File: config.mk
export PLATFORM = asap7
export DESIGN_NAME = fabric_reset_sequencer
export DESIGN_NICKNAME = d
export VERILOG_FILES = /design/src/rtl/fabric_reset_sequencer.sv
export SDC_FILE = /design/constraint.sdc
export NUM_CORES = 1
export LEC_CHECK = 0
export ABC_AREA = 1
export BUFFER_PORTS_ARGS = -buffer_cell BUFx4_ASAP7_75t_R
export CORE_MARGIN = 0.5
export CORE_UTILIZATION = 25
export CORNER = TC
export CTS_BUF_LIST = BUFx2_ASAP7_75t_R
export DETAILED_ROUTE_END_ITERATION = 16
export HOLD_SLACK_MARGIN = 8.0
export PLACE_DENSITY_LB_ADDON = 0.15
export SETUP_SLACK_MARGIN = 2.0
export SYNTH_ARGS = -nofsm -noshare
export SYNTH_HDL_FRONTEND = slang
export SYNTH_SLANG_ARGS = --single-unit
File: constraint.sdc
# times in ps, capacitances in fF
create_clock -name CLK_BASE -period 400 [get_ports CLK_BASE]
set_input_delay 80 -clock CLK_BASE [delete_from_list [all_inputs] [get_ports CLK_BASE]]
set_output_delay 80 -clock CLK_BASE [all_outputs]
set_load 1 [all_outputs]
File: src/rtl/fabric_reset_sequencer.sv
// Fabric reset sequencer: releases core, camera (with SCCB handshake) and LCD resets in order.
// Defining RST_SEQ_TIMEOUT_EN adds the CAM_CFG timeout / retry / ERROR path.
module fabric_reset_sequencer #(
    parameter int unsigned STABLE_CYCLES = 16,
    parameter int unsigned CORE_DELAY    = 1000,
    parameter int unsigned CAM_TIMEOUT   = 2500000,
    parameter int unsigned MAX_RETRY     = 3,
    parameter int unsigned LCD_DELAY     = 256
) (
    input  logic       CLK_BASE,
    input  logic       RESET,
    input  logic       INIT_DONE,
    input  logic       MSS_HPMS_READY,
    input  logic       CAM_CFG_DONE,
    output logic       CORE_RESET_N,
    output logic       CAM_RESET_N,
    output logic       CAM_CFG_START,
    output logic       LCD_RESET_N,
    output logic       SYS_READY,
    output logic       SEQ_ERROR,
    output logic [2:0] STATE
);

    typedef enum logic [2:0] {
        IDLE      = 3'd0,
        STABLE    = 3'd1,
        CORE_WAIT = 3'd2,
        CAM_CFG   = 3'd3,
        CAM_RETRY = 3'd4,
        LCD_WAIT  = 3'd5,
        RUN       = 3'd6,
        ERROR     = 3'd7
    } state_t;

    logic [1:0]  init_sync;
    logic [1:0]  ready_sync;
    logic        rdy;
    state_t      state;
    state_t      nxt;
    logic [31:0] cnt;

`ifdef RST_SEQ_TIMEOUT_EN
    localparam int          RETRY_W    = $clog2(MAX_RETRY + 2);
    localparam logic [31:0] RETRY_HOLD = 32'd16;
    logic [RETRY_W-1:0] retry_cnt;
`endif

    // NOTE: sequential state uses non-blocking assignments so every flop samples pre-edge values.
    always_ff @(posedge CLK_BASE or posedge RESET) begin
        if (RESET) begin
            init_sync  <= '0;
            ready_sync <= '0;
        end else begin
            init_sync  <= {init_sync[0], INIT_DONE};
            ready_sync <= {ready_sync[0], MSS_HPMS_READY};
        end
    end

    assign rdy = init_sync[1] & ready_sync[1];

    // NOTE: nxt gets a default before the case so no path can infer a latch.
    always_comb begin
        nxt = state;
        if (!rdy) begin
            nxt = IDLE;
        end else begin
            case (state)
                IDLE:      nxt = STABLE;
                STABLE:    if (cnt == STABLE_CYCLES - 1) nxt = CORE_WAIT;
                CORE_WAIT: if (cnt == CORE_DELAY - 1) nxt = CAM_CFG;
                CAM_CFG: begin
                    // DONE is tested first so it wins a same-cycle timeout.
                    if (CAM_CFG_DONE) nxt = LCD_WAIT;
`ifdef RST_SEQ_TIMEOUT_EN
                    else if (cnt == CAM_TIMEOUT - 1)
                        nxt = (retry_cnt < RETRY_W'(MAX_RETRY)) ? CAM_RETRY : ERROR;
`endif
                end
`ifdef RST_SEQ_TIMEOUT_EN
                CAM_RETRY: if (cnt == RETRY_HOLD - 1) nxt = CAM_CFG;
                ERROR:     nxt = ERROR;
`else
                CAM_RETRY: nxt = IDLE;
                ERROR:     nxt = IDLE;
`endif
                LCD_WAIT:  if (cnt == LCD_DELAY - 1) nxt = RUN;
                RUN:       nxt = RUN;
                default:   nxt = IDLE;
            endcase
        end
    end

    // Outputs are decoded from nxt so they move on the same edge as STATE.
    always_ff @(posedge CLK_BASE or posedge RESET) begin
        if (RESET) begin
            state         <= IDLE;
            cnt           <= '0;
            CORE_RESET_N  <= 1'b0;
            CAM_RESET_N   <= 1'b0;
            CAM_CFG_START <= 1'b0;
            LCD_RESET_N   <= 1'b0;
            SYS_READY     <= 1'b0;
        end else begin
            state         <= nxt;
            cnt           <= (nxt != state) ? '0 : cnt + 32'd1;
            CORE_RESET_N  <= (nxt != IDLE) && (nxt != STABLE);
            CAM_RESET_N   <= nxt inside {CAM_CFG, LCD_WAIT, RUN};
            CAM_CFG_START <= (nxt == CAM_CFG) && (state != CAM_CFG);
            LCD_RESET_N   <= (nxt == RUN);
            SYS_READY     <= (nxt == RUN);
        end
    end

`ifdef RST_SEQ_TIMEOUT_EN
    always_ff @(posedge CLK_BASE or posedge RESET) begin
        if (RESET) begin
            retry_cnt <= '0;
            SEQ_ERROR <= 1'b0;
        end else begin
            if (nxt == IDLE)
                retry_cnt <= '0;
            else if (state == CAM_RETRY && nxt == CAM_CFG)
                retry_cnt <= retry_cnt + RETRY_W'(1);
            SEQ_ERROR <= (nxt == ERROR);
        end
    end
`else
    logic unused_cfg;
    assign unused_cfg = |{CAM_TIMEOUT, MAX_RETRY};
    assign SEQ_ERROR  = 1'b0;
`endif

    assign STATE = state;

endmodule
File: asap7_excerpts/config.mk
# From asap7/config.mk (excerpt)
# A value set with ?= is a default, which the design's own settings replace.
export DONT_USE_CELLS          = *x1p*_ASAP7* *xp*_ASAP7*
export DONT_USE_CELLS          += SDF* ICG*
export MIN_ROUTING_LAYER       ?= M2
export MIN_CLK_ROUTING_LAYER   ?= M4
export MAX_ROUTING_LAYER       ?= M7
File: asap7_excerpts/tech.lef
# From asap7/lef/asap7_tech_1x_201209.lef (excerpt)
LAYER M2
  TYPE ROUTING ;
  DIRECTION HORIZONTAL ;
  WIDTH 0.018 ;
  PITCH 0.045 0.036 ;
END M2
LAYER M3
  TYPE ROUTING ;
  DIRECTION VERTICAL ;
  PITCH 0.036 ;
  WIDTH 0.018 ;
END M3
LAYER M4
  TYPE ROUTING ;
  DIRECTION HORIZONTAL ;
  PITCH 0.048 ;
  WIDTH 0.024 ;
END M4
LAYER M5
  TYPE ROUTING ;
  DIRECTION VERTICAL ;
  PITCH 0.048 ;
  WIDTH 0.024 ;
END M5
LAYER M6
  TYPE ROUTING ;
  DIRECTION HORIZONTAL ;
  PITCH 0.064 ;
  WIDTH 0.032 ;
END M6
LAYER M7
  TYPE ROUTING ;
  DIRECTION VERTICAL ;
  PITCH 0.064 ;
  WIDTH 0.032 ;
  TYPE ROUTING ;
  DIRECTION VERTICAL ;
END M7
# From asap7/lef/asap7sc7p5t_28_R_1x_220121a.lef (excerpt)
SITE asap7sc7p5t
  CLASS CORE ;
  SIZE 0.054 BY 0.270 ;
END asap7sc7p5t
File: asap7_excerpts/setRC.tcl
# From asap7/setRC.tcl (excerpt)
# kohm/um and fF/um, for estimates until the routed wires are extracted.
set_layer_rc -layer M2 -resistance 4.62311E-02 -capacitance 1.84542E-01
set_layer_rc -layer M3 -resistance 3.63251E-02 -capacitance 1.53955E-01
set_layer_rc -layer M4 -resistance 2.03083E-02 -capacitance 1.89434E-01
set_layer_rc -layer M5 -resistance 1.93005E-02 -capacitance 1.71593E-01
set_layer_rc -layer M6 -resistance 1.18619E-02 -capacitance 1.76146E-01
set_layer_rc -layer M7 -resistance 1.25311E-02 -capacitance 1.47030E-01
set_wire_rc -signal -resistance 3.23151E-02 -capacitance 1.73323E-01
set_wire_rc -clock -resistance 5.13971E-02 -capacitance 1.44549E-01
File: asap7_excerpts/cells.lib
/* Parts of the Liberty data used for synthesis and timing (excerpt, values as in the source).
   Cells: for some kinds of gate, the type with the most instances after synthesis of run 1. Some
   cells of the worst setup path after layout of run 1 are included. Some of that path's arcs have
   their delay table, in full. Units and nominal conditions, the same in each file, are given once.
   Other cells, attributes and tables are omitted. */
/* asap7/lib/NLDM/asap7sc7p5t_AO_RVT_TT_nldm_211120.lib.gz */
library (asap7sc7p5t_AO_RVT_TT_nldm_211120) {
  delay_model : table_lookup;
  capacitive_load_unit (1,ff);
  leakage_power_unit : "1pW";
  time_unit : "1ps";
  voltage_unit : "1V";
  input_threshold_pct_fall : 50;
  input_threshold_pct_rise : 50;
  nom_temperature : 25;
  nom_voltage : 0.7;
  output_threshold_pct_fall : 50;
  output_threshold_pct_rise : 50;
  slew_lower_threshold_pct_fall : 10;
  slew_lower_threshold_pct_rise : 10;
  slew_upper_threshold_pct_fall : 90;
  slew_upper_threshold_pct_rise : 90;
  operating_conditions (PVT_0P7V_25C) {
    process : 1;
    temperature : 25;
    voltage : 0.7;
  }
  lu_table_template (delay_template_7x7_x1) {
    variable_1 : input_net_transition;
    variable_2 : total_output_net_capacitance;
  }
  cell (AOI21x1_ASAP7_75t_R) {
    area : 0.11664;
    pin (Y) {
      direction : output;
      function : "(!A1 * !B) + (!A2 * !B)";
      timing () {
        related_pin : "A1";
        timing_sense : negative_unate;
        timing_type : combinational;
        cell_fall (delay_template_7x7_x1) {
          index_1 ("5, 10, 20, 40, 80, 160, 320");
          index_2 ("0.36, 0.72, 1.44, 2.88, 5.76, 11.52, 23.04");
          values ( \
            "6.9247, 8.00895, 10.1289, 14.2799, 22.5099, 38.838, 71.5147", \
            "8.50124, 9.59464, 11.6793, 15.8575, 24.0835, 40.409, 73.1227", \
            "10.8871, 12.3065, 14.8763, 19.2206, 27.3657, 43.7184, 76.4218", \
            "13.9507, 15.9235, 19.3821, 25.0564, 34.2292, 50.5157, 82.9706", \
            "17.9599, 20.5863, 25.2465, 32.6864, 45.0458, 64.0724, 96.4819", \
            "23.1879, 26.6457, 32.806, 42.8356, 59.5936, 84.6131, 123.871", \
            "29.6373, 34.2868, 42.3219, 55.9951, 78.002, 112.476, 164.129" \
          );
        }
      }
    }
    pin (A1) {
      direction : input;
      capacitance : 1.11252;
      rise_capacitance : 1.09883;
      fall_capacitance : 1.11252;
    }
    pin (A2) {
      direction : input;
      capacitance : 0.963289;
      rise_capacitance : 0.963289;
      fall_capacitance : 0.962465;
    }
    pin (B) {
      direction : input;
      capacitance : 1.13437;
      rise_capacitance : 1.13437;
      fall_capacitance : 1.1324;
    }
  }
}
/* asap7/lib/NLDM/asap7sc7p5t_INVBUF_RVT_TT_nldm_220122.lib.gz */
library (asap7sc7p5t_INVBUF_RVT_TT_nldm_211120) {
  cell (INVx1_ASAP7_75t_R) {
    area : 0.04374;
    leakage_power () {
      value : 51.1588;
    }
    pin (Y) {
      direction : output;
      function : "!A";
    }
    pin (A) {
      direction : input;
      capacitance : 0.619928;
      rise_capacitance : 0.619928;
      fall_capacitance : 0.619647;
    }
  }
}
/* asap7/lib/NLDM/asap7sc7p5t_SEQ_RVT_TT_nldm_220123.lib */
library (asap7sc7p5t_SEQ_RVT_TT_nldm_220123) {
  cell (DFFASRHQNx1_ASAP7_75t_R) {
    area : 0.37908;
    leakage_power () {
      value : 288.555;
    }
    pin (QN) {
      direction : output;
      function : "IQN";
    }
    pin (CLK) {
      direction : input;
      capacitance : 0.462899;
      rise_capacitance : 0.462899;
      fall_capacitance : 0.461096;
    }
    pin (D) {
      direction : input;
      capacitance : 0.561679;
      rise_capacitance : 0.561679;
      fall_capacitance : 0.558755;
    }
    pin (RESETN) {
      direction : input;
      capacitance : 0.73979;
      rise_capacitance : 0.73979;
      fall_capacitance : 0.737324;
    }
    pin (SETN) {
      direction : input;
      capacitance : 1.07945;
      rise_capacitance : 1.07724;
      fall_capacitance : 1.07945;
    }
    ff (IQN,IQNN) {
      clear : "!SETN";
      clocked_on : "CLK";
      next_state : "!D";
      preset : "!RESETN";
    }
  }
}
/* asap7/lib/NLDM/asap7sc7p5t_SIMPLE_RVT_TT_nldm_211120.lib.gz */
library (asap7sc7p5t_SIMPLE_RVT_TT_nldm_211120) {
  lu_table_template (delay_template_7x7_x1) {
    variable_1 : input_net_transition;
    variable_2 : total_output_net_capacitance;
  }
  cell (NAND2x1_ASAP7_75t_R) {
    area : 0.08748;
    leakage_power () {
      value : 91.2355;
    }
    pin (Y) {
      direction : output;
      function : "(!A) + (!B)";
    }
    pin (A) {
      direction : input;
      capacitance : 0.990183;
      rise_capacitance : 0.990183;
      fall_capacitance : 0.953971;
    }
    pin (B) {
      direction : input;
      capacitance : 0.990331;
      rise_capacitance : 0.988843;
      fall_capacitance : 0.990331;
    }
  }
  cell (NAND2x2_ASAP7_75t_R) {
    area : 0.1458;
    pin (Y) {
      direction : output;
      function : "(!A) + (!B)";
      timing () {
        related_pin : "B";
        timing_sense : negative_unate;
        timing_type : combinational;
        cell_fall (delay_template_7x7_x1) {
          index_1 ("5, 10, 20, 40, 80, 160, 320");
          index_2 ("1.44, 2.88, 5.76, 11.52, 23.04, 46.08, 92.16");
          values ( \
            "6.6907, 8.81824, 12.998, 21.2762, 37.8452, 70.8431, 136.907", \
            "8.28015, 10.4692, 14.6821, 22.9604, 39.4887, 72.4821, 138.552", \
            "10.3667, 13.2746, 17.8812, 26.0806, 42.7069, 75.7396, 141.691", \
            "13.0418, 17.0663, 23.338, 32.9277, 49.4609, 82.2981, 148.243", \
            "16.1875, 21.5632, 30.1308, 43.3229, 62.8955, 95.7651, 161.889", \
            "19.5109, 26.8865, 38.7054, 56.6255, 83.0097, 122.877, 189.065", \
            "21.7025, 32.0302, 47.9906, 72.6383, 109.152, 162.403, 242.43" \
          );
        }
      }
    }
    pin (A) {
      direction : input;
      capacitance : 1.92205;
      rise_capacitance : 1.92205;
      fall_capacitance : 1.84754;
    }
    pin (B) {
      direction : input;
      capacitance : 2.03952;
      rise_capacitance : 2.03814;
      fall_capacitance : 2.03952;
    }
  }
}
After elaboration in Yosys (flattened, before gate mapping)
Cells that the tools add are included.
Widths: inputs -> output; s select.
- muxes and demuxes: 7
- eq/ne operators: 16
- bitwise gates (word level): 1
- reductions and logical operators: 6
- $add $sub $neg: 1
- operators with widths (operator ; number):
    $add 32x1->32 const B ; 1
    $eq 32x10->1 const B ; 1
    $eq 32x4->1 const B ; 1
    $eq 32x8->1 const B ; 1
    $mux 32 ; 1
    $pmux 3 s7 ; 1
    $eq 3x3->1 const B ; 6
    $mux 3 ; 5
    $eq 3x2->1 const B ; 3
    $reduce_bool 3->1 ; 2
    $eq 3x1->1 const B ; 1
    $logic_not 3->1 ; 1
    $ne 3x1->1 const B ; 1
    $ne 3x2->1 const B ; 1
    $ne 3x3->1 ; 1
    $logic_and 1x1->1 ; 2
    $reduce_or 2->1 ; 1
    $and 1x1->1 ; 1
- flip-flop bits (word level): 43
- logic and storage cells: 39
- output and inout bits: 9
- input port bits: 5

Depth between registers and ports, before layout
Gate-level depths: netlist of run 1.
- depth in word-level cells: 6
- mapped depth: 13
- mapped depth without buffers: 11

Worst setup path before layout of run 1
Ideal clock, no wire load.
- kind: reg-to-reg
- start: register cnt[0]
- end: register cnt[31]
- stages on the path, launching flop included: 10
- path slack: 55.7 ps
- path buffers: 0
- required time: 374.1 ps
- arrival: 318.3 ps
- period minus slack after synthesis: 344.3 ps
- library setup time: 25.9 ps
- cells stage by stage: DFFASRHQNx1 NOR2x2 NAND2x2 NOR2x2 NAND3x1 NOR2x2 AND2x2 NAND2x1 XNOR2x2 NOR3x1
- longest elaborated chain between the ends: 6
- elaborated cells on any way between the ends: 11
- classes of those cells: add/sub: 1; eq/ne: 4; mux: 6
- RTL lines (item ; line ; RTL):
    start: declaration ; 40 ; logic [31:0] cnt;
    start signal: assignment ; 105 ; cnt <= (nxt != state) ? '0 : cnt + 32'd1;
    $eq 32x4->1 (tied with other cells) ; 69 ; STABLE: if (cnt == STABLE_CYCLES - 1) nxt = CORE_WAIT;
    $mux 3, on equally long branches ; 69, 70, 86 ;
    $pmux 3 s7 ; 67 ; case (state)
    $mux 3 ; 64 ; if (!rdy) begin
    $ne 3x3->1 ; 105 ;
    $mux 32 (*) ; 105 ;
Every way passes the cells marked *; elsewhere a longest branch is shown, timed or not.

Worst setup path in the final report of run 1
- start: register cnt[0]
- end: register cnt[17]
- longest elaborated chain between the ends: 6
- elaborated cells on any way between the ends: 11
- classes of those cells: add/sub: 1; eq/ne: 4; mux: 6
- RTL lines (item ; line ; RTL):
    $eq 32x4->1 (tied with other cells) ; 69 ;
    $mux 3, on equally long branches ; 69, 70, 86 ;
    $pmux 3 s7 (*) ; 67 ;
    $mux 3 (*) ; 64 ;
    net nxt[1] ; 39 ; state_t nxt;
    $ne 3x3->1 (*) ; 105 ;
    $mux 32 (*) ; 105 ;
Mark *: on every way through the listed nets, which the timed path passes. The rest lies on a longest branch.

Cells and area after synthesis of run 1, for the excerpt's cell types
- cells by type (library cell ; number ; total area (µm²)):
    DFFASRHQNx1 ; 43 ; 16.300
    NAND2x1 ; 42 ; 3.674
    INVx1 ; 41 ; 1.793
    AOI21x1 ; 6 ; 0.700
    NAND2x2 ; 4 ; 0.583
    other types (28) ; 150 ; 22.759
    total ; 286 ; 45.810

Cell delays on the worst setup path of the routed design of run 1
Extracted parasitics: loads include the wires, and delays are computed at the effective capacitance, not at the whole load.
- kind: reg-to-reg
- clock arrival at the launching flip-flop: 58.8 ps
- arc by arc (library cell ; pins ; edges ; wire delay to the input (ps) ; input transition (ps) ; load capacitance (fF) ; arc delay (ps)):
    DFFASRHQNx1 ; CLK->QN ; rise->rise ; 0.0 ; 43.7 ; 3.62 ; 79.9
    NOR2x2 ; A->Y ; rise->fall ; 0.2 ; 46.5 ; 5.60 ; 29.0
    NAND2x2 ; A->Y ; fall->rise ; 0.6 ; 32.0 ; 5.70 ; 28.7
    NOR2x2 ; A->Y ; rise->fall ; 0.6 ; 35.5 ; 6.18 ; 27.0
    NAND2x2 ; A->Y ; fall->rise ; 0.6 ; 31.1 ; 3.10 ; 22.8
    NOR2x2 ; A->Y ; rise->fall ; 0.2 ; 24.6 ; 2.17 ; 16.1
    NAND2x2 ; B->Y ; fall->rise ; 0.2 ; 20.6 ; 1.95 ; 14.8
    AOI21x1 ; A1->Y ; rise->fall ; 0.2 ; 19.4 ; 3.61 ; 21.0
    AOI21x1 ; A2->Y ; fall->rise ; 0.2 ; 29.1 ; 2.32 ; 22.6
    NAND2x2 ; B->Y ; rise->fall ; 0.4 ; 34.2 ; 2.80 ; 15.6
    BUFx10 ; A->Y ; fall->fall ; 0.3 ; 18.3 ; 49.62 ; 37.1
    NOR3x2 ; B->Y ; fall->rise ; 14.2 ; 64.1 ; 0.74 ; 18.7
- arrival: 409.8 ps
- required time: 439.1 ps
- path slack: 29.3 ps

==> results.md, run 1 <==
- Clk pwr share: 0.337
- Max IR drop VDD: 1.12 mV
- Slowest CP cell: DFFASRHQNx1
- M2 wire length: 327 um
- Max stage delay on crit path: 80 ps
- Root Buffer Master: BUFx2
- Final Hold Vio Count: 0
- CTS Hold Buffers Added: 0
- Startpoint Class: register
- CTS clk-pin slew, worst paths: 45 ps
- Placed cells: 446
- Critical path capture point type: register
- 1st-iter DRT viols: 38
- I/O Pins: 14
- Number of gates resized after CTS: 0
- CP arrival: 410 ps
- Worst-Margin Slew: 201 ps
- Worst-path cell chain: NOR2x2, NAND2x2, NOR2x2, NAND2x2, NOR2x2, NAND2x2, AOI21x1, AOI21x1, NAND2x2, BUFx10, NOR3x2
- Net switching power: 0.0777 mW
- Top-area cell type share of the netlist area: 0.356
- Finished Cell Area: 52.8 um2
- Max Slew Vio Count: 0
- R2R Setup Slk: 29 ps
- M3 WL: 343 um
- CTS Buf Count: 5
- Crit path buffers/inverters: 1
- Hold Slack: 19.5 ps
- Area contributors post-synth: DFFASRHQNx1 (36%), NOR3x2 (19%), NAND2x1 (8.0%)
- Antenna Nets Post-Route: 0
- Placer Congestion: 0.515
- Most common cell on crit path: NAND2x2
- R2R Path Start: cnt[0]
- Seq pwr share: 0.445
- Max Buffers Root-to-Sink: 2
- Routed vias/inst: 5.30
- Area growth from synthesis to layout: 15.2%
- CTS tree: built
- Worst Path Required: 439 ps
- M4 wire len: 28 um
- Setup Skew: 6.10 ps
- Hold_sp: MSS_HPMS_READY
- CTS sink cnt: 43
- End of the worst hold path: ready_sync[0]
- Die Y: 14.5 um
- Fraction of layout cells with a size suffix above 1: 0.326
- Max cap viols: 0
- Top_reg_cell synth: DFFASRHQNx1
- Die outline width: 14.5 um
- Pwr dens: 3540 mW/mm2
- ANT cells: 0
- Yosys warning count: 1
- DRC Markers: 0
- Starting Density: 0.258
- Worst slack at placement: 34.0 ps
- Design Power: 0.187 mW
- Crit share post-route: 0.927
- # rows: 49
- Core Util, Final: 0.297
- Drt wl/cell: 1.57 um
- Total GRT Usage: 0.0453
- Logic pwr share: 0.218
- Post-CTS setup buffer count: 0
- H-Tree Depth: 2
- Final worst slack: 29.3 ps
- LEAKAGE: 40.8 nW
- Highest clock rate: 2700 MHz
- Crit path max-delay family: simple AND/OR/NAND/NOR gates
- Final min period: 371 ps
- Post-Syn Instances: 286
- Biggest area consumer among synthesized cells: DFFASRHQNx1
- Async SR Flop Fraction: 1.00
- Initial DRT Pass Iterations: 2
- Global-route wire length before repair: 1190 um
- Hpwl dp: 525 um
- Seq/Total Area, Yosys: 0.356
- Post-synthesis instance area: 45.8 um2
- RR Endpoint: cnt[17]
- Pint: 0.109 mW
- Final wirelength: 711 um
- Core area: 178 um2
- Headroom to the max-slew limit: 0.372
- #FFs+latches synth: 43
- Synth Area per Inst: 0.160 um2
- Setup Crit Path Kind: reg2reg
- IO buf count: 12
- Post-synth cell types: 33
- HP Class: in2reg
- Setup_tns: 0 ps
- Global route total overflow: 0
- Sw frac: 0.415
- Total die area: 211 um2
- Hold path depth: 1
- Final setup viols: 0
- Run status: finished, final reports clean
- Largest net degree at the start of global routing: 44
- Skew-Pair Late Insertion Delay: 60 ps
- DR vias: 2408
- CP Max Fanout: 18
- Final Net Count: 360
- Number of global-route vias before repair: 2329
- R2R cell count: 11
- Layout Cells excl Fill: 454
- Cell Area, Placed: 52.2 um2
- RSZ-0062 raised after global routing: false
## placed cells by master, fill, tap and decap left out
cell type,instances
INVx4,1
OA21x2,2
NOR3x1,3
BUFx4,12
BUFx3,14
OAI21x1,11
TIELOx1,1
AOI21x1,6
AND2x2,8
OR5x1,1
TIEHIx1,43
NAND2x2,4
BUFx6f,2
DFFASRHQNx1,43
AND3x1,6
OR2x2,2
AND4x1,5
OR4x1,4
INVx2,3
XOR2x1,1
OR4x2,1
BUFx10,2
INVx1,40
AND3x2,1
NOR3x2,30
NAND3x1,5
INVx3,3
NOR2x1,22
XNOR2x2,5
AO21x1,3
NOR2x2,4
NAND2x1,42
BUFx2,5
XOR2x2,17
OR3x1,4
## power by group through the flow
stage	sequential (mW)	combinational, mW	clock (mW)
6_report	0.0832	0.0408	0.0631
5_1_grt	0.0834	0.0431	0.0708
4_1_cts	0.0832	0.0413	0.0669
3_5_place_dp	0.0863	0.0411	0
3_3_place_gp	0.0863	0.0411	0
2_1_floorplan	0.0860	0.0359	0
## cell families (layout without fill, tap and decap cells)
kind of cell	after synthesis	in the layout	share of synthesized area
AOI/OAI and AO/OA	22	22	0.0535
xor gates and xnor gates	23	23	0.0808
buffers and inverters	54	82	0.0757
DFF	43	43	0.356
other	2	44	0.00191
and+or+nand+nor	142	142	0.432
## registers in the layout, indices dropped and copies added, names as in the netlist
signal,count
ready_sync,2
init_sync,2
CORE_RESET_N,1
CAM_RESET_N,1
STATE,3
cnt,32
SYS_READY,1
CAM_CFG_START,1
## how the worst max path moves through the flow
stage	depth (start not counted)	end	start
floorplan	9	cnt[31]	cnt[0]
CTS	11	cnt[17]	cnt[0]
global placement	11	cnt[0]	cnt[0]
global route	11	cnt[16]	cnt[0]
detailed placement	11	cnt[0]	cnt[0]
finish	11	cnt[17]	cnt[0]
## cell type report
class | instances | area, um2
Fill cell | 818 | 125
Multi-Input combinational cell | 187 | 26.0
Sequential cell | 43 | 16.3
Timing Repair Buffer | 30 | 3.15
Tap cell | 98 | 2.86
Inverter | 44 | 2.00
Tie cell | 44 | 1.92
Clock buffer | 5 | 0.365
Clock inverter | 3 | 0.233
## synth_stat cells, types with 4 or more instances
cell / instances
OAI21x1: 11
AND2x2: 8
AND3x1: 6
INVx1: 41
DFFASRHQNx1: 43
AND4x1: 5
XNOR2x2: 5
OR3x1: 4
NAND2x1: 42
NOR2x2: 4
OR4x1: 4
NAND3x1: 5
XOR2x2: 17
AOI21x1: 6
NOR2x1: 22
NOR3x2: 30
NAND2x2: 4
## metal layers
| layer | part of all wire | global-route usage |
|---|---|---|
| M3 | 0.48 | 0.0866 |
| M2 | 0.46 | 0.107 |
| M6 | 0 | 0 |
| M7 | 0 | 0 |
| M5 | 0.017 | 0.0121 |
| M4 | 0.039 | 0.0162 |
(Power assumes the default switching activity.)
==> run 2: changes to the inputs <==
CTS_BUF_LIST = BUFx4_ASAP7_75t_R   (was BUFx2_ASAP7_75t_R)
==> results.md, run 2 (synthesis gave the netlist of run 1 again) <==
- Max IR drop VDD: 1.32 mV
- I/O Pins: 14
- Hpwl dp: 525 um
- Routed vias/inst: 5.32
- CTS Buf Count: 5
- # rows: 49
- Max Slew Vio Count: 0
- CTS tree: built
- Final min period: 364 ps
- Headroom to the max-slew limit: 0.373
- CTS sink cnt: 43
- Crit share post-route: 0.911
- CTS Hold Buffers Added: 0
- Max Buffers Root-to-Sink: 2
- CP arrival: 404 ps
- IO buf count: 12
- RSZ-0062 raised after global routing: false
- H-Tree Depth: 2
- Setup Crit Path Kind: reg2reg
- Total die area: 211 um2
- Biggest register: cnt
- Root Buffer Master: BUFx4
- 1st-iter DRT viols: 31
- CTS clk-pin slew, worst paths: 28 ps
- ANT cells: 0
- Antenna Nets Post-Route: 0
- Area growth from synthesis to layout: 15.5%
- CP Max Fanout: 18
- Max cap viols: 0
- Most frequent cells in the layout: DFFASRHQNx1 (43), TIEHIx1 (43), NAND2x1 (42)
- Setup Skew: 4.03 ps
- Drt wl/cell: 1.57 um
- Global route total overflow: 0
- HP Class: in2reg
- Placer Congestion: 0.515
- Setup_tns: 0 ps
- Initial DRT Pass Iterations: 2
- Skew-Pair Late Insertion Delay: 59 ps
- Largest register FFs: 32
- Starting Density: 0.258
- Pwr dens: 3730 mW/mm2
- Die Y: 14.5 um
- Worst Path Required: 440 ps
- Die outline width: 14.5 um
- Final wirelength: 711 um
- Critical path capture point type: register
- Cell Area, Placed: 52.2 um2
- Final Net Count: 360
- Number of gates resized after CTS: 0
- Final Hold Vio Count: 0
- LEAKAGE: 41.1 nW
- Final setup viols: 0
- Startpoint Class: register
- Filler cells: 815
- DR vias: 2415
- Number of global-route vias before repair: 2329
- Worst-Margin Slew: 201 ps
- Largest net degree at the start of global routing: 44
- DRC Markers: 0
- Global-route wire length before repair: 1200 um
- Post-CTS setup buffer count: 0
- Highest clock rate: 2740 MHz
- Core area: 178 um2
- Fraction of layout cells with a size suffix above 1: 0.326
- Total GRT Usage: 0.0453
- Run status: finished, final reports clean
- Finished Cell Area: 52.9 um2
## run 2: cell count changes in the layout (fill, tap and decap cells not counted)
cell,delta
BUFx2,-5
BUFx4,+5
## run 2: stage by stage
step / util / worst slack [ps] / instances / hold WS, ps / power [mW]
after detailed placement: 0.293 / 34.0 / 446 / 46.9 / 0.127
after CTS: 0.298 / 36.1 / 454 / 21.2 / 0.202
after global placement: 0.293 / 35.4 / 446 / 47.0 / 0.127
after floorplan: - / 55.7 / 328 / 46.6 / 0.122
final: 0.298 / 35.5 / 454 / 24.5 / 0.197
after global routing: 0.298 / 14.0 / 454 / 19.0 / 0.208
## run 2: critical path, stage by stage, from the launching register on
cell and delay, ps:
DFFASRHQNx1 76, NOR2x2 29, NAND2x2 29, NOR2x2 27, NAND2x2 23, NOR2x2 16, NAND2x2 15, AOI21x1 21
AOI21x1 23, NAND2x2 16, BUFx10 37, NOR3x2 19
## run 2: path summary, 6_finish.rpt
kind,from,to,slack (ps),depth (start not counted)
min in group asynchronous,RESET,cnt[26],69,2
setup reg to reg,cnt[0],cnt[17],36,11
max in group asynchronous,RESET,cnt[5],287,2
hold reg to reg,init_sync[0],init_sync[1],46,1
hold / removal,MSS_HPMS_READY,ready_sync[0],25,1
setup / recovery,cnt[0],cnt[17],36,11
## run 2: power by group
group / switching [mW] / internal [mW] / total (mW) / leakage (nW)
clock: 0.0467 / 0.0260 / 0.0728 / 0.853
combinational: 0.0263 / 0.0144 / 0.0408 / 34.0
sequential: 0.00434 / 0.0793 / 0.0836 / 6.27
total: 0.0774 / 0.120 / 0.197 / 41.1
## run 2: cell type report
cell class	count	area, um2	share of cell area
multi-input cells	187	26.0	0.490
flip-flops and latches	43	16.3	0.308
repair buffers	30	3.15	0.0595
well taps	98	2.86	0.0540
inverters	44	2.00	0.0377
tie cells	44	1.92	0.0364
clock buffers	5	0.510	0.00964
clock inverters	3	0.233	0.00441
## run 2: metal layers
| layer | share of wire | track usage | wire length (um) | vias up |
|---|---|---|---|---|
| M1 | - | - | - | 961 |
| M2 | 0.46 | 0.107 | 328 | 1409 |
| M3 | 0.48 | 0.0865 | 342 | 34 |
| M4 | 0.039 | 0.0162 | 28 | 11 |
| M5 | 0.017 | 0.0121 | 12 | 0 |
| M6 | 0 | 0 | 0 | 0 |
| M7 | 0 | 0 | 0 | - |
==> run 3: changes to the inputs <==
CORE_UTILIZATION = 50   (was 25)
==> results.md, run 3 (synthesis gave the netlist of run 1 again) <==
- Run status: finished, final reports clean
- R2R cell count: 12
- ANT cells: 0
- Max Buffers Root-to-Sink: 2
- Skew-Pair Late Insertion Delay: 58 ps
- CP arrival: 425 ps
- Root Buffer Master: BUFx4
- Critical path capture point type: register
- RSZ-0062 raised after global routing: false
- Final min period: 375 ps
- Placed cells: 416
- CTS tree: built
- CTS sink cnt: 43
- Die Y: 10.6 um
- Filler cells: 479
- Area growth from synthesis to layout: 12.7%
- DRC Markers: 0
- Total GRT Usage: 0.0762
- Post-CTS setup buffer count: 0
- Routed vias/inst: 5.63
- Worst slack at placement: 32.6 ps
- CP Max Fanout: 17
- Number of global-route vias before repair: 2351
- Max cap viols: 0
- Die outline width: 10.6 um
- Design Power: 0.191 mW
- Number of gates resized after CTS: 0
- HP Class: in2reg
- Final setup viols: 0
- Startpoint Class: register
- Highest clock rate: 2670 MHz
- H-Tree Depth: 2
- I/O Pins: 14
- Headroom to the max-slew limit: 0.579
- Initial DRT Pass Iterations: 3
- Largest register FFs: 32
- Worst Path Required: 450 ps
- DR vias: 2387
- Cell Area, Placed: 50.9 um2
- Setup_tns: 0 ps
- M3 WL: 318 um
- Biggest register: cnt
- Hpwl dp: 482 um
- Hold path depth: 1
- Crit share post-route: 0.936
- Global route total overflow: 0
- Final wirelength: 618 um
- Most frequent cells in the layout: DFFASRHQNx1 (43), TIEHIx1 (43), NAND2x1 (42)
- Setup Crit Path Kind: reg2reg
- Worst-Margin Slew: 135 ps
- CTS Buf Count: 5
- Fraction of layout cells with a size suffix above 1: 0.319
- Global-route wire length before repair: 1080 um
- IO buf count: 12
- Max Slew Vio Count: 0
- Drt wl/cell: 1.46 um
- Finished Cell Area: 51.6 um2
- CTS clk-pin slew, worst paths: 25 ps
- Total die area: 112 um2
- Core area: 89.8 um2
- Final Hold Vio Count: 0
- Max IR drop VDD: 1.58 mV
- LEAKAGE: 39.9 nW
- # rows: 35
- 1st-iter DRT viols: 61
- Placer Congestion: 0.556
- Setup Skew: 4.04 ps
- Pwr dens: 3710 mW/mm2
- M4 wire len: 29 um
- Final Net Count: 358
- CTS Hold Buffers Added: 0
- Starting Density: 0.510
- Layout Cells excl Fill: 424
- Final worst slack: 25.4 ps
- Antenna Nets Post-Route: 0
- M2 wire length: 260 um
- Largest net degree at the start of global routing: 44
## run 3: changes by cell type in the layout (fill, tap and decap cells not counted), sizes merged
cell and delta:
BUF -2
## run 3: layer usage
layer / vias up / track usage / share of wire
M4: 10 / 0.0198 / 0.047
M5: 0 / 0.0155 / 0.015
M1: 957 / - / -
M7: - / 0 / 0
M2: 1362 / 0.183 / 0.42
M3: 58 / 0.154 / 0.51
M6: 0 / 0 / 0
## run 3: through the flow
| step | hold slack, ps | util |
|---|---|---|
| 6_report | 27.5 | 0.575 |
| 5_1_grt | 24.0 | 0.575 |
| 4_1_cts | 26.7 | 0.575 |
| 3_5_place_dp | 47.9 | 0.567 |
| 3_3_place_gp | 47.3 | 0.567 |
| 2_1_floorplan | 46.6 | - |
## run 3: worst max-delay path: stages (launching register included)
cell and delay [ps]:
DFFASRHQNx1 76, NOR2x2 29, NAND2x2 29, NOR2x2 27, NAND2x2 23, NOR2x2 16, NAND2x2 15, INVx1 12
OAI21x1 19, NAND2x1 17, NAND2x2 19, BUFx6f 40, NOR3x2 26
## run 3: final cells by class
cell class	count	area (um2)	area share
Tap cell	70	2.04	0.0395
Inverter	44	1.98	0.0384
Multi-Input combinational cell	187	26.0	0.503
Clock inverter	3	0.190	0.00367
Sequential cell	43	16.3	0.316
Timing Repair Buffer	28	2.74	0.0531
Clock buffer	5	0.510	0.00988
Tie cell	44	1.92	0.0373
## run 3: report_power, final
part           switching [mW]  internal [mW]  leakage [nW]
logic                  0.0259         0.0139          32.8
registers             0.00451         0.0793          6.27
clock network          0.0427         0.0251         0.776
## run 3: final timing paths
kind,from,end,slack (ps)
hold / removal,INIT_DONE,init_sync[0],28
hold reg to reg,init_sync[0],init_sync[1],47
setup / recovery,cnt[0],cnt[12],25
setup reg to reg,cnt[0],cnt[12],25
min in group asynchronous,RESET,cnt[10],67
max in group asynchronous,RESET,cnt[30],294
